--- config.mk ---
export PLATFORM = ihp-sg13g2
export DESIGN_NAME = func_unit_pipe
export DESIGN_NICKNAME = d
export VERILOG_FILES = /design/src/rtl/func_unit_pkg.sv /design/src/rtl/func_unit_mul_iter.sv /design/src/rtl/func_unit_pipe.sv
export SDC_FILE = /design/constraint.sdc
export NUM_CORES = 1
export LEC_CHECK = 0
export BUFFER_PORTS_ARGS = -buffer_cell sg13g2_buf_2
export CORE_MARGIN = 17
export CORE_UTILIZATION = 66
export CTS_CLUSTER_SIZE = 8
export DETAILED_ROUTE_END_ITERATION = 10
export PLACE_DENSITY = 0.85
export SLEW_MARGIN = 20
export SYNTH_ARGS = -nofsm -noshare
export SYNTH_HDL_FRONTEND = slang
export SYNTH_SLANG_ARGS = --single-unit
--- constraint.sdc ---
create_clock -name clk -period 8 [get_ports clk]
set_input_delay 0.8 -clock clk [delete_from_list [all_inputs] [get_ports clk]]
set_output_delay 0.8 -clock clk [all_outputs]
set_load 0.05 [all_outputs]
--- src/rtl/func_unit_pkg.sv ---
// Shared definitions for the pipelined function unit: opcodes, flag group,
// multiplier state encoding and a flag-building helper.
package func_unit_pkg;

    localparam logic [4:0] FS_TA    = 5'd0;
    localparam logic [4:0] FS_INC   = 5'd1;
    localparam logic [4:0] FS_ADD   = 5'd2;
    localparam logic [4:0] FS_ADDC  = 5'd3;
    localparam logic [4:0] FS_ADDNB = 5'd4;
    localparam logic [4:0] FS_SUB   = 5'd5;
    localparam logic [4:0] FS_DEC   = 5'd6;
    localparam logic [4:0] FS_TA7   = 5'd7;
    localparam logic [4:0] FS_AND   = 5'd8;
    localparam logic [4:0] FS_OR    = 5'd10;
    localparam logic [4:0] FS_XOR   = 5'd12;
    localparam logic [4:0] FS_NOT   = 5'd14;
    localparam logic [4:0] FS_LSL   = 5'd16;
    localparam logic [4:0] FS_LSR   = 5'd17;
    localparam logic [4:0] FS_ASR   = 5'd18;
    localparam logic [4:0] FS_ROR   = 5'd19;
    localparam logic [4:0] FS_MUL   = 5'd20;

    typedef struct packed {
        logic c;
        logic v;
        logic n;
        logic z;
    } flags_t;

    typedef enum logic [1:0] {
        MUL_IDLE = 2'd0,
        MUL_RUN  = 2'd1,
        MUL_DONE = 2'd2
    } mul_state_t;

    // Assemble a flag group from carry, overflow, result sign and zero test.
    function automatic flags_t make_flags(input logic c, input logic v,
                                          input logic msb, input logic is_zero);
        flags_t f;
        f.c = c;
        f.v = v;
        f.n = msb;
        f.z = is_zero;
        return f;
    endfunction

endpackage

--- src/rtl/func_unit_mul_iter.sv ---
// Iterative shift-add multiplier producing the low WIDTH bits of A*B.
// The first partial product is folded in on the start edge, so the product
// is complete WIDTH-1 edges later; it is then held until acknowledged.
module func_unit_mul_iter
    import func_unit_pkg::*;
#(
    parameter int WIDTH = 32
) (
    input  logic             clk,
    input  logic             rst_n,
    input  logic             start,
    input  logic             ack,
    input  logic [WIDTH-1:0] a,
    input  logic [WIDTH-1:0] b,
    output logic             busy,
    output logic             done,
    output logic [WIDTH-1:0] product
);

    localparam int CW = $clog2(WIDTH) + 1;
    localparam logic [CW-1:0] LAST_STEP = CW'(WIDTH - 1);

    mul_state_t       state_r;
    logic [WIDTH-1:0] acc_r;
    logic [WIDTH-1:0] mcand_r;
    logic [WIDTH-1:0] mplier_r;
    logic [CW-1:0]    cnt_r;

    // Multiplier sequencer: load, one multiplier bit per edge, hold until taken.
    always_ff @(posedge clk or negedge rst_n) begin
        if (!rst_n) begin
            state_r  <= MUL_IDLE;
            acc_r    <= {WIDTH{1'b0}};
            mcand_r  <= {WIDTH{1'b0}};
            mplier_r <= {WIDTH{1'b0}};
            cnt_r    <= {CW{1'b0}};
        end else begin
            case (state_r)
                MUL_IDLE: begin
                    if (start) begin
                        acc_r    <= b[0] ? a : {WIDTH{1'b0}};
                        mcand_r  <= {a[WIDTH-2:0], 1'b0};
                        mplier_r <= {1'b0, b[WIDTH-1:1]};
                        cnt_r    <= CW'(1);
                        state_r  <= MUL_RUN;
                    end
                end
                MUL_RUN: begin
                    if (mplier_r[0]) begin
                        acc_r <= acc_r + mcand_r;
                    end
                    mcand_r  <= {mcand_r[WIDTH-2:0], 1'b0};
                    mplier_r <= {1'b0, mplier_r[WIDTH-1:1]};
                    cnt_r    <= cnt_r + CW'(1);
                    if (cnt_r == LAST_STEP) begin
                        state_r <= MUL_DONE;
                    end
                end
                MUL_DONE: begin
                    if (ack) begin
                        state_r <= MUL_IDLE;
                    end
                end
                default: begin
                    state_r <= MUL_IDLE;
                end
            endcase
        end
    end

    assign busy    = (state_r != MUL_IDLE);
    assign done    = (state_r == MUL_DONE);
    assign product = acc_r;

endmodule

--- src/rtl/func_unit_pipe.sv ---
// Function unit with valid/ready handshake: single-cycle ALU/shift ops load the
// result registers on the accept edge; MUL runs in an iterative sub-unit.
module func_unit_pipe
    import func_unit_pkg::*;
#(
    parameter int WIDTH = 32,
    parameter int SHW   = $clog2(WIDTH)
) (
    input  logic             clk,
    input  logic             rst_n,
    input  logic             in_valid,
    output logic             in_ready,
    input  logic [WIDTH-1:0] A,
    input  logic [WIDTH-1:0] B,
    input  logic [4:0]       FS,
    input  logic [SHW-1:0]   SH,
    output logic             out_valid,
    input  logic             out_ready,
    output logic [WIDTH-1:0] F,
    output logic             C,
    output logic             V,
    output logic             N,
    output logic             Z,
    output logic             busy
);

    logic [WIDTH-1:0]   f_r;
    flags_t             flags_r;
    logic               cst_r;
    logic               out_valid_r;

    logic [WIDTH-1:0]   op_b_s;
    logic               cin_s;
    logic [WIDTH:0]     sum_s;
    logic               add_v_s;
    logic [WIDTH:0]     lsl_s;
    logic [WIDTH:0]     lsr_s;
    logic [WIDTH:0]     asr_s;
    logic [2*WIDTH-1:0] ror_s;
    logic [WIDTH-1:0]   res_s;
    logic               c_s;
    logic               v_s;
    flags_t             alu_flags_s;
    flags_t             mul_flags_s;
    logic               accept_s;
    logic               mul_start_s;
    logic               alu_load_s;
    logic               mul_load_s;
    logic               mul_busy_s;
    logic               mul_done_s;
    logic [WIDTH-1:0]   mul_product_s;

    // Second adder operand and carry-in; subtracts use A + ~B + 1.
    always_comb begin
        op_b_s = B;
        cin_s  = 1'b0;
        case (FS)
            FS_INC:   begin op_b_s = {WIDTH{1'b0}};               cin_s = 1'b1;  end
            FS_ADD:   begin op_b_s = B;                           cin_s = 1'b0;  end
            FS_ADDC:  begin op_b_s = B;                           cin_s = cst_r; end
            FS_ADDNB: begin op_b_s = ~B;                          cin_s = 1'b0;  end
            FS_SUB:   begin op_b_s = ~B;                          cin_s = 1'b1;  end
            FS_DEC:   begin op_b_s = {{(WIDTH-1){1'b1}}, 1'b0};  cin_s = 1'b1;  end
            default:  begin op_b_s = B;                           cin_s = 1'b0;  end
        endcase
    end

    assign sum_s   = {1'b0, A} + {1'b0, op_b_s} + {{WIDTH{1'b0}}, cin_s};
    assign add_v_s = (A[WIDTH-1] == op_b_s[WIDTH-1]) && (sum_s[WIDTH-1] != A[WIDTH-1]);

    // Shifts carry an extra bit so the last bit shifted out lands in a fixed slot.
    assign lsl_s = {1'b0, A} << SH;
    assign lsr_s = {A, 1'b0} >> SH;
    assign asr_s = $signed({A, 1'b0}) >>> SH;
    assign ror_s = {A, A} >> SH;

    // Single-cycle result and raw carry/overflow selection.
    always_comb begin
        res_s = A;
        c_s   = 1'b0;
        v_s   = 1'b0;
        case (FS)
            FS_INC, FS_ADD, FS_ADDC, FS_ADDNB, FS_SUB, FS_DEC: begin
                res_s = sum_s[WIDTH-1:0];
                c_s   = sum_s[WIDTH];
                v_s   = add_v_s;
            end
            FS_AND: res_s = A & B;
            FS_OR:  res_s = A | B;
            FS_XOR: res_s = A ^ B;
            FS_NOT: res_s = ~A;
            FS_LSL: begin
                res_s = lsl_s[WIDTH-1:0];
                c_s   = lsl_s[WIDTH];
            end
            FS_LSR: begin
                res_s = lsr_s[WIDTH:1];
                c_s   = lsr_s[0];
            end
            FS_ASR: begin
                res_s = asr_s[WIDTH:1];
                c_s   = asr_s[0];
            end
            FS_ROR: begin
                res_s = ror_s[WIDTH-1:0];
                if (SH != {SHW{1'b0}}) begin
                    c_s = ror_s[WIDTH-1];
                end else begin
                    c_s = 1'b0;
                end
            end
            default: res_s = A;
        endcase
    end

    assign alu_flags_s = make_flags(c_s, v_s, res_s[WIDTH-1], res_s == {WIDTH{1'b0}});
    assign mul_flags_s = make_flags(1'b0, 1'b0, mul_product_s[WIDTH-1],
                                    mul_product_s == {WIDTH{1'b0}});

    assign in_ready    = !mul_busy_s && (!out_valid_r || out_ready);
    assign accept_s    = in_valid && in_ready;
    assign mul_start_s = accept_s && (FS == FS_MUL);
    assign alu_load_s  = accept_s && (FS != FS_MUL);
    assign mul_load_s  = mul_done_s && (!out_valid_r || out_ready);

    func_unit_mul_iter #(.WIDTH(WIDTH)) u_mul (
        .clk     (clk),
        .rst_n   (rst_n),
        .start   (mul_start_s),
        .ack     (mul_load_s),
        .a       (A),
        .b       (B),
        .busy    (mul_busy_s),
        .done    (mul_done_s),
        .product (mul_product_s)
    );

    // Result registers: a new load wins over consumption; otherwise hold.
    always_ff @(posedge clk or negedge rst_n) begin
        if (!rst_n) begin
            f_r         <= {WIDTH{1'b0}};
            flags_r     <= '{c: 1'b0, v: 1'b0, n: 1'b0, z: 1'b0};
            cst_r       <= 1'b0;
            out_valid_r <= 1'b0;
        end else if (alu_load_s) begin
            f_r         <= res_s;
            flags_r     <= alu_flags_s;
            cst_r       <= alu_flags_s.c;
            out_valid_r <= 1'b1;
        end else if (mul_load_s) begin
            f_r         <= mul_product_s;
            flags_r     <= mul_flags_s;
            cst_r       <= mul_flags_s.c;
            out_valid_r <= 1'b1;
        end else if (out_ready) begin
            out_valid_r <= 1'b0;
        end
    end

    assign F         = f_r;
    assign C         = flags_r.c;
    assign V         = flags_r.v;
    assign N         = flags_r.n;
    assign Z         = flags_r.z;
    assign out_valid = out_valid_r;
    assign busy      = mul_busy_s;

endmodule
==> impl_results.md, run 1 <==
* Critical Path RT at 8.24 ns
* Post-synthesis instance total at 2529
* P&R area growth vs syn at 2.60%
* Final Hold Viols at 0
* Detailed-router iteration count before antenna repair at 5
* Yosys top cell by area: dfrbpq_1
* Gate power share at 41.8%
* Initial Util at 66.8%
* HP Start: u_mul.mplier_r[24]
* TritonCTS buffer count at 49
* Gpl congestion at 0.654
* Power Density at 131 nW/um^2
* Initial antenna violation count at 0
* Longest Clk Path Bufs at 3
* Hold_buf cts at 0
* Pleak at 1120 nW
* Cell mode on critical path: a221oi_1
* Status: complete, but fails checks
* Most used DFF post-synth: dfrbpq_1
* Max Fclk at 213 MHz
* Layout Cells excl Fill at 2612
* Number of global-route vias before repair at 18214
* Netlist cell types at 41
* CP Cell Sequence: buf_2 > buf_1 > buf_1 > and3_2 > a221oi_1 > a221oi_1 > nor3_1 > or4_1 > or2_1 > a221oi_1 > a21oi_2 > nor3_2 > a221oi_1 > or2_1 > a221oi_1 > or4_1 > nand3_1 > mux2_2 > or4_1 > o21ai_1
* DRT Metal2 WL at 36000 microns
* Tap cell count at 0
* DRT iter0 DRCs at 2342
* Worst-Margin Slew at 0.713 ns
* Core Area at 46800 sq um
* Count leader, synth: o21ai_1
* Setup-failing EPs final at 0
* Flop pwr share at 37.6%
* Top cell type's share of synthesized area at 21.6%
* H-tree Lvls at 5
* Skew final at 0.0143 ns
* TritonCTS clock tree: built
* Grt ovf at 0
* Warnings, synthesis at 1
* Post-CTS resize count at 0
* Fin nets at 2682
* FF+latch count, synth at 138
* CP Data Arrival Time at 4.94 ns
* Gr usage total at 17.4%
* NetSw at 0.00162 W
* Endpoint type of the worst setup path: flip-flop
* Ant. Diodes at 0
* Metal3 Routed Length at 37200 microns
* Final Core Density at 68.6%
* Vias at 20014
* Clk pwr share at 20.6%
* Slowest CP cell: a221oi_1
* Worst Hold Path Cells at 2
* DP Area at 30600 sq um
* HP Class: reg -> reg
* Dpl hpwl at 69900 microns
* Fillers at 2319
* ANT nets after route at 0
* Post-CTS Setup Bufs at 0
* Register area share after synthesis at 21.6%
* Unrepaired setup endpoints after global routing: false
* Pin count of the biggest net entering global routing at 17
* Die W at 252 microns
* Critical Path Max Stage Delay at 0.57 ns
* Die Height at 252 microns
* Pins over their slew limit at 0
* Synth area leaders: dfrbpq_1, mux2_1, o21ai_1
* Top Ports at 117
* Multi-input gate area at 20400 sq um
* Post-Route WL at 85800 microns
* Top cells by instance count after synthesis: o21ai_1, buf_1, nand2_1, a21oi_1, nor2_1
* Critical path class: in -> reg
* Metal4 WL at 11900 microns
* Post-Syn Area at 31300 sq um
* Worst R2R Start: C
* Syn_nets at 2607
* Max_slew headroom at 71.6%
* VDD IR-drop max at 0.00376 V
* Drt drc at 0
* Port Buffers at 116
* Wirelength per Cell at 32.9 microns
* Worst reg-to-reg path cell count at 18
* Latest clock arrival within the worst-skew pair at 0.38 ns
* Pins over their fanout limit at 1
* Power Internal at 0.00259 W
* Cells after DPL at 2553
* Clock root buffer master: buf_8
* First-pass GRT wire length at 128000 microns
* Failing checks: max-fanout violations
* Clock sink count at 138
* Setup TNS at 0 ns
* Share of cells above drive strength 1 at 7.77%
* DR vias/cell at 7.66
* Critical Path Start: FS[2]
* Die area at 63400 sq um
* Finished Cell Area at 32100 sq um
* Reg clk slew, reported paths at 0.03 ns
* Mapped Avg Cell Area at 12.4 sq um
* Minimum clock period at 4.70 ns
* # rows at 57
* Max Cap Viol at 0
* Setup crit start kind: primary input
* CP max FO at 8
* Final period util at 58.8%
* Sw Share at 38.4%
* Area occupied by registers at 6760 sq um
-- final timing paths --
kind / endpoint / slack [ns]
min: u_mul.mplier_r[24] / 0.28
min reg2reg: u_mul.mplier_r[24] / 0.28
min in group asynchronous: u_mul.mcand_r[26] / 0.60
max reg2reg: Z / 3.92
max in group asynchronous: u_mul.mplier_r[4] / 5.89
max: Z / 3.30
-- area by class of cell --
type	count	share of cell area [%]
inverter	90	1.56
clock buffer	49	4.68
timing repair buffer	376	9.15
multi-input combinational	1949	63.4
clock inverter	10	0.169
sequential	138	21.0
-- flip-flops by register name, summed over array words and instances (netlist names) --
signal and flops:
u_mul.mcand_r 31, u_mul.product 32, F 32, u_mul.cnt_r 6
V 1, C 1, out_valid 1, u_mul.mplier_r 31
Z 1, u_mul.state_r 2
-- stage by stage --
stage,power (W),hold slack (ns),setup slack [ns]
2_1_floorplan,0.00286,0.260,4.19
3_3_place_gp,0.00320,0.272,3.35
3_5_place_dp,0.00327,0.275,3.14
4_1_cts,0.00416,0.283,3.47
5_1_grt,0.00441,0.297,3.14
6_report,0.00421,0.280,3.30
-- cells in the final DEF, fill, tap and decap left out, types with 4 or more instances in the layout --
| cell | n |
|---|---|
| nand3b_1 | 20 |
| nand3_1 | 88 |
| or3_1 | 7 |
| buf_8 | 33 |
| mux2_1 | 166 |
| and2_1 | 88 |
| a21o_1 | 42 |
| a22oi_1 | 133 |
| and4_1 | 7 |
| buf_16 | 16 |
| nor2b_1 | 54 |
| mux4_1 | 13 |
| nand2_2 | 5 |
| xor2_1 | 49 |
| a21oi_1 | 222 |
| nand4_1 | 25 |
| inv_2 | 4 |
| dfrbpq_1 | 138 |
| a221oi_1 | 41 |
| buf_1 | 260 |
| a21oi_2 | 7 |
| or2_1 | 22 |
| buf_2 | 116 |
| nor4_1 | 18 |
| and3_1 | 6 |
| o21ai_1 | 311 |
| nor2_1 | 202 |
| nor3_1 | 47 |
| xnor2_1 | 47 |
| mux2_2 | 10 |
| nand2_1 | 262 |
| nand2b_1 | 35 |
| or4_1 | 11 |
| inv_1 | 95 |
-- power groups by stage --
stage,clock network [W],registers (W),logic (W)
after floorplan,0,0.00156,0.00130
after global placement,0,0.00157,0.00163
after detailed placement,0,0.00158,0.00169
after CTS,0.000862,0.00158,0.00172
after global routing,0.000898,0.00161,0.00190
final,0.000867,0.00158,0.00176
-- worst max-delay path: cells and delay by family --
| family | cells | cell delay (ns) |
|---|---|---|
| compound gates | 7 | 1.75 |
| simple gates | 9 | 1.71 |
| buf+inv | 3 | 0.47 |
| mux | 1 | 0.20 |
-- per-layer routing --
| metal | vias to the layer above | track usage, % | share of wire (%) |
|---|---|---|---|
| Metal4 | 89 | 2.82 | 14 |
| Metal3 | 1796 | 26.8 | 43 |
| Metal1 | 9000 | - | - |
| Metal2 | 9129 | 41.6 | 42 |
| Metal5 | - | 0.132 | 0.89 |
-- logic make-up after synthesis --
family | share of synthesized area, %
DFF | 21.6
muxes | 11.8
AOI/OAI and AO/OA | 24.0
xor gates and xnor gates | 4.45
and+or+nand+nor | 24.8
buffers and inverters | 13.4
No activity file was read; power rests on OpenSTA's default activity.
==> inputs of run 2 (changes only) <==
--- a/config.mk
+++ b/config.mk
@@ -7,10 +7,10 @@
 export LEC_CHECK = 0
 export BUFFER_PORTS_ARGS = -buffer_cell sg13g2_buf_2
 export CORE_MARGIN = 17
-export CORE_UTILIZATION = 66
+export CORE_UTILIZATION = 64
 export CTS_CLUSTER_SIZE = 8
 export DETAILED_ROUTE_END_ITERATION = 10
-export PLACE_DENSITY = 0.85
+export PLACE_DENSITY = 0.82
 export SLEW_MARGIN = 20
 export SYNTH_ARGS = -nofsm -noshare
 export SYNTH_HDL_FRONTEND = slang
==> constraint.sdc (replaced) <==
create_clock -name clk -period 4.5 [get_ports clk]
set_input_delay 0.45 -clock clk [delete_from_list [all_inputs] [get_ports clk]]
set_output_delay 0.45 -clock clk [all_outputs]
set_load 0.05 [all_outputs]
==> impl_results.md, run 2 (synthesized netlist as in run 1, its figures left out) <==
* Status: complete, but fails checks
* Failing checks: max-fanout violations
* Wirelength per Cell at 32.8 microns
* DRT iter0 DRCs at 2427
* First-pass GRT wire length at 128000 microns
* Grt ovf at 0
* Max Fclk at 256 MHz
* Post-CTS Setup Bufs at 0
* Skew final at 0.0143 ns
* HP Class: reg -> reg
* TritonCTS clock tree: built
* CP max FO at 8
* Minimum clock period at 3.91 ns
* Drt drc at 0
* Post-Route WL at 85600 microns
* Top Ports at 117
* Endpoint type of the worst setup path: flip-flop
* Commonest non-fill, non-tap cells in the layout: o21ai_1, nand2_1, buf_1, a21oi_1, nor2_1
* P&R area growth vs syn at 2.62%
* Longest Clk Path Bufs at 3
* Pins over their slew limit at 0
* Share of cells above drive strength 1 at 7.89%
* Worst-Margin Slew at 0.507 ns
* Setup TNS at 0 ns
* H-tree Lvls at 5
* Pins over their fanout limit at 1
* Pin count of the biggest net entering global routing at 17
* Gpl congestion at 0.640
* ANT nets after route at 0
* Initial antenna violation count at 0
* Post-CTS resize count at 0
* Hold_buf cts at 0
* Final period util at 86.9%
* Pleak at 1210 nW
* Die W at 255 microns
* Vias at 19797
* Die Height at 255 microns
* Critical Path RT at 4.73 ns
* Number of global-route vias before repair at 18065
* Core Area at 48400 sq um
* Die area at 65100 sq um
* Max Cap Viol at 0
* Max_slew headroom at 79.8%
* Critical path class: in -> reg
* TritonCTS buffer count at 49
* Gr usage total at 16.8%
* Clock sink count at 138
* Setup crit start kind: primary input
* Port Buffers at 116
* Tap cell count at 0
* # rows at 58
* Unrepaired setup endpoints after global routing: false
* Fin nets at 2682
* Detailed-router iteration count before antenna repair at 5
* CP Data Arrival Time at 4.14 ns
* Final Hold Viols at 0
* Dpl hpwl at 69500 microns
* Setup-failing EPs final at 0
* Latest clock arrival within the worst-skew pair at 0.38 ns
* Most common cell after layout, fill and taps aside: o21ai_1
* Initial Util at 64.7%
* Power Density at 233 nW/um^2
* DR vias/cell at 7.58
* Final Core Density at 66.4%
* Clock root buffer master: buf_8
* VDD IR-drop max at 0.00424 V
* Ant. Diodes at 0
* Reg clk slew, reported paths at 0.02 ns
## run 2: per-stage QoR
stage                     std cells  setup WS (ns)  total power [W]  area, sq um  hold slack [ns]
after floorplan                2529           1.04          0.00509        31300            0.260
after global placement         2553          0.482          0.00570        30600            0.272
after detailed placement       2553          0.332          0.00580        30600            0.276
after CTS                      2612          0.712          0.00740        32100            0.284
after global routing           2612          0.389          0.00786        32100            0.293
final                          2612          0.590          0.00749        32100            0.283
## run 2: critical path: stages
cell      delay (ns)
buf_2           0.11
buf_1           0.14
or2_1           0.18
nand3_1         0.08
buf_1           0.19
a221oi_1        0.12
a221oi_1        0.28
nor3_1          0.13
or4_1           0.28
or2_1           0.13
a221oi_1        0.13
buf_1           0.23
a21oi_2         0.13
nor3_2          0.15
a221oi_1        0.11
or2_1           0.16
a221oi_1        0.31
or4_1           0.18
nand3_1         0.15
o21ai_1         0.22
a21oi_1         0.11
a221oi_1        0.15
## run 2: path summary, 6_finish.rpt
kind                       startpoint           endpoint  slack (ns)  cells past startpoint
setup / recovery                FS[2]                  C        0.59                     22
hold / removal                      V                  V        0.28                      2
setup reg to reg                    C                  C        0.78                     19
hold reg to reg                     V                  V        0.28                      2
max in group asynchronous       rst_n  u_mul.mcand_r[10]        2.94                      6
min in group asynchronous       rst_n  u_mul.product[25]        0.32                      1
## run 2: per-layer routing
metal | vias up | routed length, microns | share of wire, % | global-route usage [%]
Metal1 | 9010 | - | - | -
Metal2 | 9178 | 37400 | 44 | 40.7
Metal3 | 1545 | 37400 | 44 | 26.3
Metal4 | 64 | 10300 | 12 | 2.10
Metal5 | - | 424 | 0.50 | 0
## run 2: where the power goes
part           total, W  switching (W)  internal, W
sequential      0.00281       0.000379      0.00243
combinational   0.00314        0.00202      0.00112
clock           0.00154       0.000480      0.00106
## run 2: layout make-up
cell class	count	area, sq um
multi-input cells	1949	20400
flip-flops and latches	138	6760
fillers	2468	16300
clock inverters	10	54.4
inverters	90	503
clock buffers	49	1500
repair buffers	376	2940
